$ cat src/rtl/pu_result_writer_pkg.sv
// Shared definitions for the PU result path: default widths, FSM state encoding
// and the accumulator-to-result saturation helper.
package pu_result_writer_pkg;

  localparam int unsigned PU_MAC_NUM = 8;
  localparam int unsigned PU_DATA_W  = 16;
  localparam int unsigned PU_ACC_W   = 24;
  localparam int unsigned PU_OUT_W   = 16;
  localparam int unsigned PU_ROWS    = 8;
  localparam int unsigned PU_ADDR_W  = 3;

  // 2'b10 is unused and recovers to IDLE
  typedef enum logic [1:0] {
    IDLE = 2'b00,
    RUN  = 2'b01,
    DONE = 2'b11
  } state_e;

  localparam logic signed [PU_ACC_W-1:0] SAT_MAX = PU_ACC_W'(2 ** (PU_OUT_W - 1) - 1);
  localparam logic signed [PU_ACC_W-1:0] SAT_MIN = ~SAT_MAX;

  // Clamp a signed accumulator value into the signed result range
  function automatic logic [PU_OUT_W-1:0] saturate(input logic signed [PU_ACC_W-1:0] v);
    if (v > SAT_MAX) begin
      return {1'b0, {(PU_OUT_W - 1){1'b1}}};
    end else if (v < SAT_MIN) begin
      return {1'b1, {(PU_OUT_W - 1){1'b0}}};
    end
    return v[PU_OUT_W-1:0];
  endfunction

endpackage

$ cat src/rtl/pu_result_writer_if.sv
// PU handshake from the local controller / MAC array and the result-buffer write port.
interface pu_result_writer_if
  import pu_result_writer_pkg::*;
#(
  parameter int unsigned MAC_NUM = PU_MAC_NUM,
  parameter int unsigned DATA_W  = PU_DATA_W,
  parameter int unsigned OUT_W   = PU_OUT_W,
  parameter int unsigned ADDR_W  = PU_ADDR_W
);

  logic                      start_i;
  logic                      pu_valid_i;
  logic                      pu_clear_i;
  logic [MAC_NUM*DATA_W-1:0] pu_prod_i;
  logic [ADDR_W-1:0]         dout_addr_o;
  logic                      dout_we_o;
  logic [OUT_W-1:0]          dout_data_o;
  logic                      busy_o;
  logic                      done_o;

  modport master (
    output start_i, pu_valid_i, pu_clear_i, pu_prod_i,
    input  dout_addr_o, dout_we_o, dout_data_o, busy_o, done_o
  );

  modport slave (
    input  start_i, pu_valid_i, pu_clear_i, pu_prod_i,
    output dout_addr_o, dout_we_o, dout_data_o, busy_o, done_o
  );

endinterface

$ cat src/rtl/pu_lane_adder_tree.sv
// Combinational signed sum of MAC_NUM lane products, sign-extended to ACC_W.
module pu_lane_adder_tree #(
  parameter int unsigned MAC_NUM = 8,
  parameter int unsigned DATA_W  = 16,
  parameter int unsigned ACC_W   = 24
) (
  input  logic [MAC_NUM*DATA_W-1:0] i_prod,
  output logic signed [ACC_W-1:0]   o_sum_c
);

  always_comb begin
    o_sum_c = '0;
    for (int unsigned k = 0; k < MAC_NUM; k++) begin
      o_sum_c = o_sum_c + ACC_W'($signed(i_prod[k*DATA_W +: DATA_W]));
    end
  end

endmodule

$ cat src/rtl/pu_result_writer.sv
// Accumulates per-cycle lane sums into dot products and writes one saturated
// result per pu_clear_i to the result buffer; pulses done_o after ROWS results.
module pu_result_writer
  import pu_result_writer_pkg::*;
#(
  parameter int unsigned MAC_NUM = PU_MAC_NUM,
  parameter int unsigned DATA_W  = PU_DATA_W,
  parameter int unsigned ACC_W   = PU_ACC_W,
  parameter int unsigned OUT_W   = PU_OUT_W,
  parameter int unsigned ROWS    = PU_ROWS,
  parameter int unsigned ADDR_W  = PU_ADDR_W
) (
  input  logic               clk_i,
  input  logic               rstn_i,
  pu_result_writer_if.slave  bus
);

  state_e                    r_state;
  logic signed [ACC_W-1:0]   r_acc;
  logic [ADDR_W-1:0]         r_wr_cnt;
  logic [ADDR_W-1:0]         r_addr;
  logic                      r_we;
  logic [OUT_W-1:0]          r_data;
  logic                      r_busy;
  logic                      r_done;

  logic signed [ACC_W-1:0]   w_lane_sum;
  logic signed [ACC_W-1:0]   w_res;
  logic                      w_last;
  logic [ADDR_W-1:0]         w_wr_cnt_nxt;

  pu_lane_adder_tree #(
    .MAC_NUM (MAC_NUM),
    .DATA_W  (DATA_W),
    .ACC_W   (ACC_W)
  ) u_adder (
    .i_prod  (bus.pu_prod_i),
    .o_sum_c (w_lane_sum)
  );

  // A closing cycle still folds in its own lane sum when valid
  assign w_res        = r_acc + (bus.pu_valid_i ? w_lane_sum : ACC_W'(0));
  assign w_last       = (r_wr_cnt == ADDR_W'(ROWS - 1));
  assign w_wr_cnt_nxt = w_last ? '0 : r_wr_cnt + ADDR_W'(1);

  always_ff @(posedge clk_i or negedge rstn_i) begin
    if (!rstn_i) begin
      r_state  <= IDLE;
      r_acc    <= '0;
      r_wr_cnt <= '0;
      r_addr   <= '0;
      r_we     <= 1'b0;
      r_data   <= '0;
      r_busy   <= 1'b0;
      r_done   <= 1'b0;
    end else begin
      r_we   <= 1'b0;
      r_done <= 1'b0;
      case (r_state)
        IDLE: begin
          r_acc <= '0;
          if (bus.start_i) begin
            r_state  <= RUN;
            r_wr_cnt <= '0;
            r_busy   <= 1'b1;
          end
        end
        RUN: begin
          if (bus.pu_clear_i) begin
            r_acc    <= '0;
            r_we     <= 1'b1;
            r_addr   <= r_wr_cnt;
            r_data   <= saturate(w_res);
            r_wr_cnt <= w_wr_cnt_nxt;
            if (w_last) begin
              r_state <= DONE;
            end
          end else if (bus.pu_valid_i) begin
            r_acc <= r_acc + w_lane_sum;
          end
        end
        DONE: begin
          r_state <= IDLE;
          r_acc   <= '0;
          r_busy  <= 1'b0;
          r_done  <= 1'b1;
        end
        default: begin
          r_state <= IDLE;
          r_acc   <= '0;
          r_busy  <= 1'b0;
        end
      endcase
    end
  end

  assign bus.dout_addr_o = r_addr;
  assign bus.dout_we_o   = r_we;
  assign bus.dout_data_o = r_data;
  assign bus.busy_o      = r_busy;
  assign bus.done_o      = r_done;

endmodule
$ cat src/flat_wrapper.sv
// flat-port wrapper written by rule: the top's interface ports become plain ports
module pu_result_writer_flat import pu_result_writer_pkg::*;
#(
  parameter int unsigned MAC_NUM = PU_MAC_NUM,
  parameter int unsigned DATA_W  = PU_DATA_W,
  parameter int unsigned ACC_W   = PU_ACC_W,
  parameter int unsigned OUT_W   = PU_OUT_W,
  parameter int unsigned ROWS    = PU_ROWS,
  parameter int unsigned ADDR_W  = PU_ADDR_W
)
  (clk_i, rstn_i, bus_start_i, bus_pu_valid_i, bus_pu_clear_i, bus_pu_prod_i, bus_dout_addr_o, bus_dout_we_o, bus_dout_data_o, bus_busy_o, bus_done_o);
  pu_result_writer_if #(.MAC_NUM(MAC_NUM), .DATA_W(DATA_W), .OUT_W(OUT_W), .ADDR_W(ADDR_W)) bus_i ();
  input  logic clk_i;
  input  logic rstn_i;
  input wire logic [$bits(bus_i.start_i)-1:0] bus_start_i;
  input wire logic [$bits(bus_i.pu_valid_i)-1:0] bus_pu_valid_i;
  input wire logic [$bits(bus_i.pu_clear_i)-1:0] bus_pu_clear_i;
  input wire logic [$bits(bus_i.pu_prod_i)-1:0] bus_pu_prod_i;
  output wire logic [$bits(bus_i.dout_addr_o)-1:0] bus_dout_addr_o;
  output wire logic [$bits(bus_i.dout_we_o)-1:0] bus_dout_we_o;
  output wire logic [$bits(bus_i.dout_data_o)-1:0] bus_dout_data_o;
  output wire logic [$bits(bus_i.busy_o)-1:0] bus_busy_o;
  output wire logic [$bits(bus_i.done_o)-1:0] bus_done_o;
  assign bus_i.start_i = bus_start_i;
  assign bus_i.pu_valid_i = bus_pu_valid_i;
  assign bus_i.pu_clear_i = bus_pu_clear_i;
  assign bus_i.pu_prod_i = bus_pu_prod_i;
  assign bus_dout_addr_o = bus_i.dout_addr_o;
  assign bus_dout_we_o = bus_i.dout_we_o;
  assign bus_dout_data_o = bus_i.dout_data_o;
  assign bus_busy_o = bus_i.busy_o;
  assign bus_done_o = bus_i.done_o;
  pu_result_writer #(.MAC_NUM(MAC_NUM), .DATA_W(DATA_W), .ACC_W(ACC_W), .OUT_W(OUT_W), .ROWS(ROWS), .ADDR_W(ADDR_W)) u_core (.clk_i(clk_i), .rstn_i(rstn_i), .bus(bus_i));
endmodule
$ cat config.mk
export PLATFORM = ihp-sg13g2
export DESIGN_NAME = pu_result_writer_flat
export DESIGN_NICKNAME = d
export VERILOG_FILES = /design/src/rtl/pu_result_writer_pkg.sv /design/src/rtl/pu_result_writer_if.sv /design/src/rtl/pu_lane_adder_tree.sv /design/src/rtl/pu_result_writer.sv /design/src/flat_wrapper.sv
export SDC_FILE = /design/constraint.sdc
export NUM_CORES = 1
export LEC_CHECK = 0
export BUFFER_PORTS_ARGS = -buffer_cell sg13g2_buf_2
export CORE_ASPECT_RATIO = 0.7
export CORE_MARGIN = 20
export CORE_UTILIZATION = 29
export CTS_CLUSTER_SIZE = 7
export DETAILED_ROUTE_END_ITERATION = 8
export PLACE_DENSITY = 0.47
export SYNTH_ARGS = -nofsm -noshare
export SYNTH_HDL_FRONTEND = slang
export SYNTH_SLANG_ARGS = --single-unit
$ cat constraint.sdc
create_clock -name clk_i -period 5.84 [get_ports clk_i]
set_input_delay 0.292 -clock clk_i [delete_from_list [all_inputs] [get_ports clk_i]]
set_output_delay 0.292 -clock clk_i [all_outputs]
set_load 0.05 [all_outputs]
==> results of run 1 <==
registers in the layout, indices dropped and copies added (netlist names):
register and cells:
u_core.r_acc 24, u_core.r_wr_cnt 3, u_core.bus.done_o 1, u_core.bus.busy_o 1
u_core.bus.dout_we_o 1, u_core.r_state 2, u_core.bus.dout_data_o 16, u_core.bus.dout_addr_o 3
Yosys cell counts (20+ instances only):
library cell  count
a21oi_1         104
nand2_1         106
nor3_1           31
and3_1           21
a221oi_1         20
buf_1            50
dfrbpq_1         51
a21o_1           57
nand2b_1         35
xnor2_1         186
nor2_1          164
inv_1            49
a22oi_1          38
nor2b_1          20
or2_1            22
and2_1           28
xor2_1           56
o21ai_1         107
nand3_1          46
worst min-delay path, cell delays in order (launching register included):
cell      delay (ns)
dfrbpq_1        0.18
nand2_1         0.04
o21ai_1         0.04
cells by family (layout without fill, tap and decap cells):
kind of cell / Yosys count / count (layout)
multiplexers: 12 / 12
AND/OR/NAND/NOR: 520 / 520
buffers and inverters: 107 / 253
flip-flops: 51 / 51
AO/OA/AOI/OAI: 329 / 329
XOR/XNOR: 242 / 242
path summary, 6_finish.rpt:
check                           slack, ns                                      to  cells past startpoint                                  start
worst max-delay path                 0.79  u_core.bus.dout_data_o[10]$_DFFE_PN0P_                     28                      bus_pu_prod_i[67]
worst min-delay path                 0.28   u_core.bus.dout_data_o[1]$_DFFE_PN0P_                      2  u_core.bus.dout_data_o[1]$_DFFE_PN0P_
worst max register to register       1.88  u_core.bus.dout_data_o[10]$_DFFE_PN0P_                     22            u_core.r_acc[0]$_DFFE_PN0P_
worst min register to register       0.28   u_core.bus.dout_data_o[1]$_DFFE_PN0P_                      2  u_core.bus.dout_data_o[1]$_DFFE_PN0P_
max in group asynchronous            4.56  u_core.bus.dout_data_o[10]$_DFFE_PN0P_                      5                                 rstn_i
min in group asynchronous            0.52  u_core.bus.dout_data_o[15]$_DFFE_PN0P_                      2                                 rstn_i
layout make-up:
cell class / count / area [um^2] / area share
Multi-Input combinational cell: 1103 / 11600 / 0.713
Sequential cell: 51 / 2500 / 0.154
Timing Repair Buffer: 190 / 1660 / 0.102
Inverter: 49 / 267 / 0.0164
Clock buffer: 9 / 212 / 0.0131
Clock inverter: 5 / 27.2 / 0.00168
routing by layer:
layer	routed length [um]	vias up
Metal4	250	0
Metal5	0	-
Metal1	-	4628
Metal3	15000	48
Metal2	15200	3686
metrics by stage:
step	instance area (um^2)	hold slack, ns
floorplan	14900	0.269
global placement	16000	0.279
detailed placement	16000	0.278
CTS	16200	0.286
global route	16200	0.298
finish	16200	0.282
==> out/metrics.csv, run 1 <==
metric,value,unit
ys_ff_latch,51,
tns,0,ns
cp_common_cell,xnor2_1,
grt_max_degree,9,
ys_types,33,
nets,1537,
crit_path_max_fanout,8,
critPathKind,input pin to register,
final_common_cell,xnor2_1,
avgSynthCellArea,11.8,um^2
fin_crit,5.05,ns
use_metal2,0.122,
cts_tree,done,
final_cell_mix,"xnor2_1 (186), nor2_1 (164), buf_2 (154)",
clk_latency,0.18,ns
max_freq,198,MHz
use_metal3,0.103,
drv_fanout,0,
cts_root_buf,buf_8,
synth_compound_area_frac,0.228,
final_cells,1407,
cap_violations,0,
antenna_found_initial,0,
n_tap_cell,0,
wire_per_inst,21.7,um
worst_slew_pin_slew,0.395,ns
hold_class,register to register,
post-cts-setup-buffer-count,0,
cpPeakStageDelay,0.26,ns
cts.sinks,51,
end_kind,register,
drive_gt1_frac,0.122,
finalSetupViolations,0,
pre_cts_slack,0.591,ns
viasPerCell,5.94,
routed_wl,30500,um
grt_pass1_wl,49800,um
synth_comb_area_leader,simple AND/OR/NAND/NOR gates,
finalMaxSlewViolations,0,
dieArea,0.0712,mm^2
cp.arrival,5.11,ns
drtPass1Iterations,4,
synth_nets,1394,
grt_pass1_vias,8760,
post-route-period-util,0.865,
rows,49,
worstSetupStartpointType,input pin,
fill_cells,3438,
yosysWarningCount,1,
drc,0,
use_metal4,0,
yosysSeqAreaShare,0.168,
rsz0062_at_grt,no,
slew-limit-headroom,0.842,
gp_congestion,0.531,
vias,8362,
worst-path-buf-inv,4,
yosys-top-cells-area,"xnor2_1 (18%), dfrbpq_1 (17%), nor2_1 (8.0%), o21ai_1 (6.5%), a21oi_1 (6.4%)",
postCtsHoldBufs,0,
grt.total_usage,0.0560,
ctsResizeCount,0,
hold_violations,0,
post-place-cells,1393,
fin_ws,0.789,ns
clk_path_buf_depth,2,
status,completed,
drt_iter0_drc,279,
ant_nets,0,
syn2layout_area_growth,9.37,%
htreeDepth,3,
port_buffers,154,
busiest_layer,Metal2,
synth_xor_area_frac,0.237,
initial_core_util,0.297,
chipHeight,229,um
synth-main-ff-cell,dfrbpq_1,
cp.required,5.90,ns
fp.dieW,310,um
synth-simple-area-share,0.301,
overflow,0,
num_antenna_cells,0,
io_pins,155,
synth_top_area_cell,xnor2_1,
synth.area.mux_share,0.0147,
cts_buffers,9,
core,0.0501,mm^2
fin_util,0.325,
dp_hpwl,26400,um
path_clk_slew,0.03,ns
syn-cell-area,0.0149,mm^2
synthCells,1261,
yosysTopAreaCellShare,0.182,
slowest_stage,a221oi_1,
skew,0.00245,ns
path_delay_family,compound AO/OA/AOI/OAI gates,
Power of run 1 is left out: the tool's default activity adds up to more than one toggle a clock period on the data nets, which glitch-free logic cannot reach.
==> run 2, diff against run 1 <==
- CORE_UTILIZATION: 29 -> 61
- PLACE_DENSITY: 0.47 -> 0.86
- clock period: 5.84 -> 5.1 ns (I/O delays scaled with it)
==> run 2 against run 1 <==
  * Utilization increased by 38 points
  * Worst hold slack worse by 0.0016 ns
  * Sequential share of layout area decreased by 0.16 points
  * Final cell count is 1.3% higher
  * Routed wire length decreased by 2.9%
  * Clock skew rose by 0.0013 ns
  * Critical path depth rose by 1
  * Register-to-register slack worse by 0.62 ns
  * Design area grew 1.1%
  * First-iteration DRC count rose by 24%
  * Via count grew 3.4%
  * Global-route usage up 4.3 points
  * Largest cell class unchanged
==> out/metrics.csv, run 2 (synthesized netlist as in run 1, its figures left out) <==
metric,value,unit,change
status,completed,,unchanged
gp_congestion,0.553,,was 0.531
initial_core_util,0.639,,was 0.297
wl_metal3,13500,um,was 15000 um
chipHeight,171,um,was 229 um
cp_common_cell,xnor2_1,,unchanged
grt_pass1_vias,8665,,was 8760
cp.arrival,4.80,ns,was 5.11 ns
cts.sinks,51,,unchanged
drv_fanout,0,,unchanged
grt_pass1_wl,48300,um,was 49800 um
clk_latency,0.17,ns,was 0.18 ns
htreeDepth,3,,unchanged
ant_nets,0,,unchanged
worst_slew_pin_slew,0.404,ns,was 0.395 ns
path_clk_slew,0.03,ns,about the same
final_common_cell,xnor2_1,,unchanged
end_kind,register,,unchanged
cap_violations,0,,unchanged
dp_hpwl,25000,um,was 26400 um
clk_path_buf_depth,2,,unchanged
dieArea,0.0386,mm^2,was 0.0712 mm^2
cts_tree,done,,unchanged
finalMaxSlewViolations,0,,unchanged
postCtsHoldBufs,0,,unchanged
worst-path-buf-inv,5,,was 4
rows,33,,was 49
grt_max_degree,9,,unchanged
cp.required,5.15,ns,was 5.90 ns
overflow,0,,unchanged
slowest_stage,a221oi_1,,unchanged
grt.total_usage,0.0995,,was 0.0560
cts_buffers,9,,unchanged
routed_wl,29700,um,was 30500 um
critPathKind,input pin to register,,unchanged
max_freq,211,MHz,
hold_violations,0,,unchanged
fill_cells,1187,,was 3438
skew,0.00379,ns,was 0.00245 ns
drc,0,,unchanged
crit_path_max_fanout,8,,unchanged
post-route-period-util,0.931,,
hold_class,register to register,,unchanged
drtPass1Iterations,4,,unchanged
rsz0062_at_grt,no,,unchanged
cpPeakStageDelay,0.26,ns,about the same
syn2layout_area_growth,10.5,%,was 9.37%
tns,0,ns,unchanged
fin_crit,4.75,ns,
fp.dieW,227,um,was 310 um
io_pins,155,,unchanged
largest_reg_flops,24,,unchanged
final_cell_mix,"xnor2_1 (186), nor2_1 (164), buf_2 (160)",,"was xnor2_1 (186), nor2_1 (164), buf_2 (154)"
regMostFlops,u_core.r_acc,,unchanged
nets,1555,,was 1537
vias,8644,,was 8362
drive_gt1_frac,0.126,,was 0.122
n_tap_cell,0,,unchanged
antenna_found_initial,0,,unchanged
metal4_length,805,um,was 250 um
slew-limit-headroom,0.839,,was 0.842
routedLengthmetal2,15300,um,was 15200 um
num_antenna_cells,0,,unchanged
port_buffers,154,,unchanged
path_delay_family,compound AO/OA/AOI/OAI gates,,unchanged
drt_iter0_drc,345,,was 279
finalSetupViolations,0,,unchanged
top_layer,Metal5,,was Metal4
wire_per_inst,20.8,um,was 21.7 um
core,0.0232,mm^2,was 0.0501 mm^2
viasPerCell,6.07,,was 5.94
worstSetupStartpointType,input pin,,unchanged
cts_root_buf,buf_8,,unchanged
-- run 2: cell count changes in the layout (fill, tap and decap cells not counted) --
cell / previous run / this run
a21oi_2: 1 / 2
buf_2: 154 / 160
nor4_2: 2 / 3
buf_8: 9 / 10
nor4_1: 8 / 7
a21oi_1: 104 / 103
buf_1: 36 / 47
-- run 2: worst paths after layout --
path,depth (start not counted),to,startpoint,slack (ns)
setup / recovery,29,u_core.bus.dout_data_o[11]$_DFFE_PN0P_,bus_pu_prod_i[68],0.35
hold / removal,2,u_core.bus.busy_o$_DFFE_PN0P_,u_core.bus.busy_o$_DFFE_PN0P_,0.28
setup reg to reg,23,u_core.bus.dout_data_o[11]$_DFFE_PN0P_,u_core.r_acc[0]$_DFFE_PN0P_,1.26
hold reg to reg,2,u_core.bus.busy_o$_DFFE_PN0P_,u_core.bus.busy_o$_DFFE_PN0P_,0.28
max in group asynchronous,4,u_core.r_acc[11]$_DFFE_PN0P_,rstn_i,4.07
min in group asynchronous,1,u_core.bus.dout_data_o[1]$_DFFE_PN0P_,rstn_i,0.29
-- run 2: repair_timing --
action / in CTS / in global routing
resized for setup: 0 / 2
setup buffers: 0 / 15
setup endpoints to repair: 0 / 15
-- run 2: worst register-to-register path, stage by stage (launching register included) --
cell and delay (ns):
dfrbpq_1 0.23, nand3_1 0.07, a22oi_1 0.07, and2_1 0.09
o21ai_1 0.12, o21ai_1 0.11, a21oi_2 0.15, o21ai_1 0.12
a221oi_1 0.21, o21ai_1 0.21, a221oi_1 0.23, nor4_2 0.10
a221oi_1 0.21, o21ai_1 0.16, a21o_2 0.21, a21o_2 0.15
a221oi_1 0.23, buf_1 0.23, mux2_1 0.21, xnor2_1 0.11
nand2_2 0.13, buf_1 0.18, a21oi_1 0.11, nand2b_1 0.09
-- run 2: routing by layer --
layer | vias up | global-route usage
Metal5 | - | 0
Metal4 | 5 | 0.00116
Metal3 | 191 | 0.167
Metal2 | 3782 | 0.237
Metal1 | 4666 | -
-- run 2: area by class of cell --
type	count	area, um^2	share of cell area
Multi-Input combinational cell	1103	11600	0.706
Sequential cell	51	2500	0.152
Timing Repair Buffer	208	1820	0.111
Inverter	49	267	0.0162
Clock buffer	9	212	0.0129
Clock inverter	5	27.2	0.00166
-- run 2: through the flow --
step            util  cells  hold slack (ns)  cell area, um^2  setup WS [ns]
2_1_floorplan      -   1261            0.269            14900          0.798
3_3_place_gp   0.690   1396            0.271            16000          0.269
3_5_place_dp   0.690   1396            0.274            16000         0.0386
4_1_cts        0.700   1410            0.266            16300          0.209
5_1_grt        0.707   1425            0.277            16400         0.0163
6_report       0.707   1425            0.280            16400          0.352
Power of run 2 is left out for the same reason.
==> run 3, diff against run 2 <==
- CORE_UTILIZATION: 61 -> 55
- CTS_BUF_LIST: not set -> sg13g2_buf_4
- PLACE_DENSITY: 0.86 -> 0.82
- RECOVER_POWER: not set -> 25
- clock period: 5.1 -> 4.06 ns (I/O delays scaled with it)
==> run 3 against run 2 <==
  * The flow now finishes with violations (setup timing)
  * Worst hold slack worse by 0.11 ns
  * Critical endpoint unchanged
  * Clock skew up 0.0016 ns
  * Die area up 8.6%
  * First-iteration DRC count up 32%
==> out/metrics.csv, run 3 (synthesized netlist as in run 1, its figures left out) <==
metric,value,unit,change
fin_util,0.690,,was 0.707
overflow,0,,unchanged
status,"finished, violations left",,was completed
chipHeight,177,um,was 171 um
ant_nets,0,,unchanged
drtPass1Iterations,5,,was 4
cts_buffers,9,,unchanged
hp-start,bus_start_i,,was u_core.bus.busy_o$_DFFE_PN0P_
num_antenna_cells,0,,unchanged
use_metal2,0.248,,was 0.237
gp_congestion,0.552,,was 0.553
fp.dieW,236,um,was 227 um
clk_latency,0.24,ns,was 0.17 ns
worst_slew_pin_slew,0.381,ns,was 0.404 ns
timing.hold.ws,0.173,ns,was 0.280 ns
port_buffers,154,,unchanged
finalMaxSlewViolations,0,,unchanged
fin_ws,-0.179,ns,was 0.352 ns
cp.arrival,4.36,ns,was 4.80 ns
slowest_stage,a221oi_1,,unchanged
rsz0062_at_grt,yes,,was no
skew,0.00540,ns,was 0.00379 ns
cpPeakStageDelay,0.25,ns,was 0.26 ns
vias,9406,,was 8644
postCtsHoldBufs,0,,unchanged
fin_crit,4.24,ns,
htreeDepth,3,,unchanged
wire_per_inst,20.4,um,was 20.8 um
regMostFlops,u_core.r_acc,,unchanged
grt_pass1_vias,9362,,was 8665
cp.required,4.18,ns,was 5.15 ns
tns,-2.41,ns,was 0 ns
rows,35,,was 33
critPathKind,input pin to register,,unchanged
core,0.0259,mm^2,was 0.0232 mm^2
violations,setup timing,,
n_tap_cell,0,,unchanged
drc,0,,unchanged
grt.total_usage,0.0998,,was 0.0995
cp_common_cell,xnor2_1,,unchanged
r2r-start,u_core.r_acc[0]$_DFFE_PN0P_,,unchanged
use_metal3,0.160,,was 0.167
clk_path_buf_depth,2,,unchanged
worstSetupStartpointType,input pin,,unchanged
final_cell_mix,"buf_1 (205), xnor2_1 (186), buf_2 (170)",,"was xnor2_1 (186), nor2_1 (164), buf_2 (160)"
slew-limit-headroom,0.848,,was 0.839
hold_class,input pin to register,,was register to register
finalSetupViolations,15,,was 0
busiest_layer,Metal2,,unchanged
antenna_found_initial,0,,unchanged
dp_hpwl,27800,um,was 25000 um
drt_iter0_drc,456,,was 345
grt_max_degree,9,,unchanged
reg2reg_slack,0.49,ns,was 1.26 ns
cts_tree,done,,unchanged
drv_fanout,0,,unchanged
drive_gt1_frac,0.129,,was 0.126
nets,1733,,was 1555
use_metal4,0.000841,,was 0.00116
largest_reg_flops,24,,unchanged
initial_core_util,0.573,,was 0.639
critPathLaunch,bus_pu_prod_i[81],,was bus_pu_prod_i[68]
cap_violations,0,,unchanged
hold_violations,0,,unchanged
crit_path_max_fanout,8,,unchanged
end_kind,register,,unchanged
routed_wl,32600,um,was 29700 um
cts_root_buf,buf_4,,was buf_8
dieArea,0.0420,mm^2,was 0.0386 mm^2
final_common_cell,buf_1,,was xnor2_1
syn2layout_area_growth,20.3,%,was 10.5%
viasPerCell,5.87,,was 6.07
path_clk_slew,0.05,ns,was 0.03 ns
pre_cts_slack,-0.253,ns,was 0.0386 ns
grt_pass1_wl,52700,um,was 48300 um
io_pins,155,,unchanged
post-route-period-util,1.04,,
max_freq,236,MHz,
cts.sinks,51,,unchanged
-- run 3: changes by cell type in the layout (fill, tap and decap cells not counted), sizes merged --
cell,previous run,this run
buf,217,395
-- run 3: through the flow --
stage          area [um^2]  instances
2_1_floorplan        14900       1261
3_3_place_gp         17400       1572
3_5_place_dp         17400       1572
4_1_cts              17600       1588
5_1_grt              17900       1603
6_report             17900       1603
-- run 3: path summary, 6_finish.rpt --
path / cells after the start / to
worst min-delay path: 3 / u_core.bus.busy_o$_DFFE_PN0P_
worst max register to register: 24 / u_core.bus.dout_data_o[11]$_DFFE_PN0P_
min in group asynchronous: 1 / u_core.bus.dout_data_o[4]$_DFFE_PN0P_
worst max-delay path: 30 / u_core.bus.dout_data_o[11]$_DFFE_PN0P_
worst min register to register: 2 / u_core.bus.dout_addr_o[0]$_DFFE_PN0P_
max in group asynchronous: 4 / u_core.bus.dout_data_o[11]$_DFFE_PN0P_
-- run 3: critical path, delay by kind of cell --
kind,cells,cell delay (ns)
AO/OA/AOI/OAI,11,1.58
buffers and inverters,6,0.67
multiplexers,2,0.37
XOR/XNOR,6,0.91
AND/OR/NAND/NOR,5,0.62
-- run 3: timing repair --
item / in CTS / in global routing
pin swaps: 5 / 38
hold endpoints to repair: 0 / 0
setup buffers: 2 / 15
endpoints found under the setup margin: 5 / 20
resized for setup: 1 / 17
-- run 3: layer usage --
| metal | up-vias | wire, um |
|---|---|---|
| Metal5 | - | 0 |
| Metal4 | 0 | 1240 |
| Metal3 | 257 | 13900 |
| Metal1 | 5031 | - |
| Metal2 | 4118 | 17400 |
-- run 3: area by class of cell --
cell class	count	area [um^2]
fill	1393	8040
inverter	49	267
timing repair buffer	386	3320
clock buffer	9	131
multi-input combinational	1103	11600
clock inverter	5	27.2
sequential	51	2500
Power of run 3 is left out for the same reason.
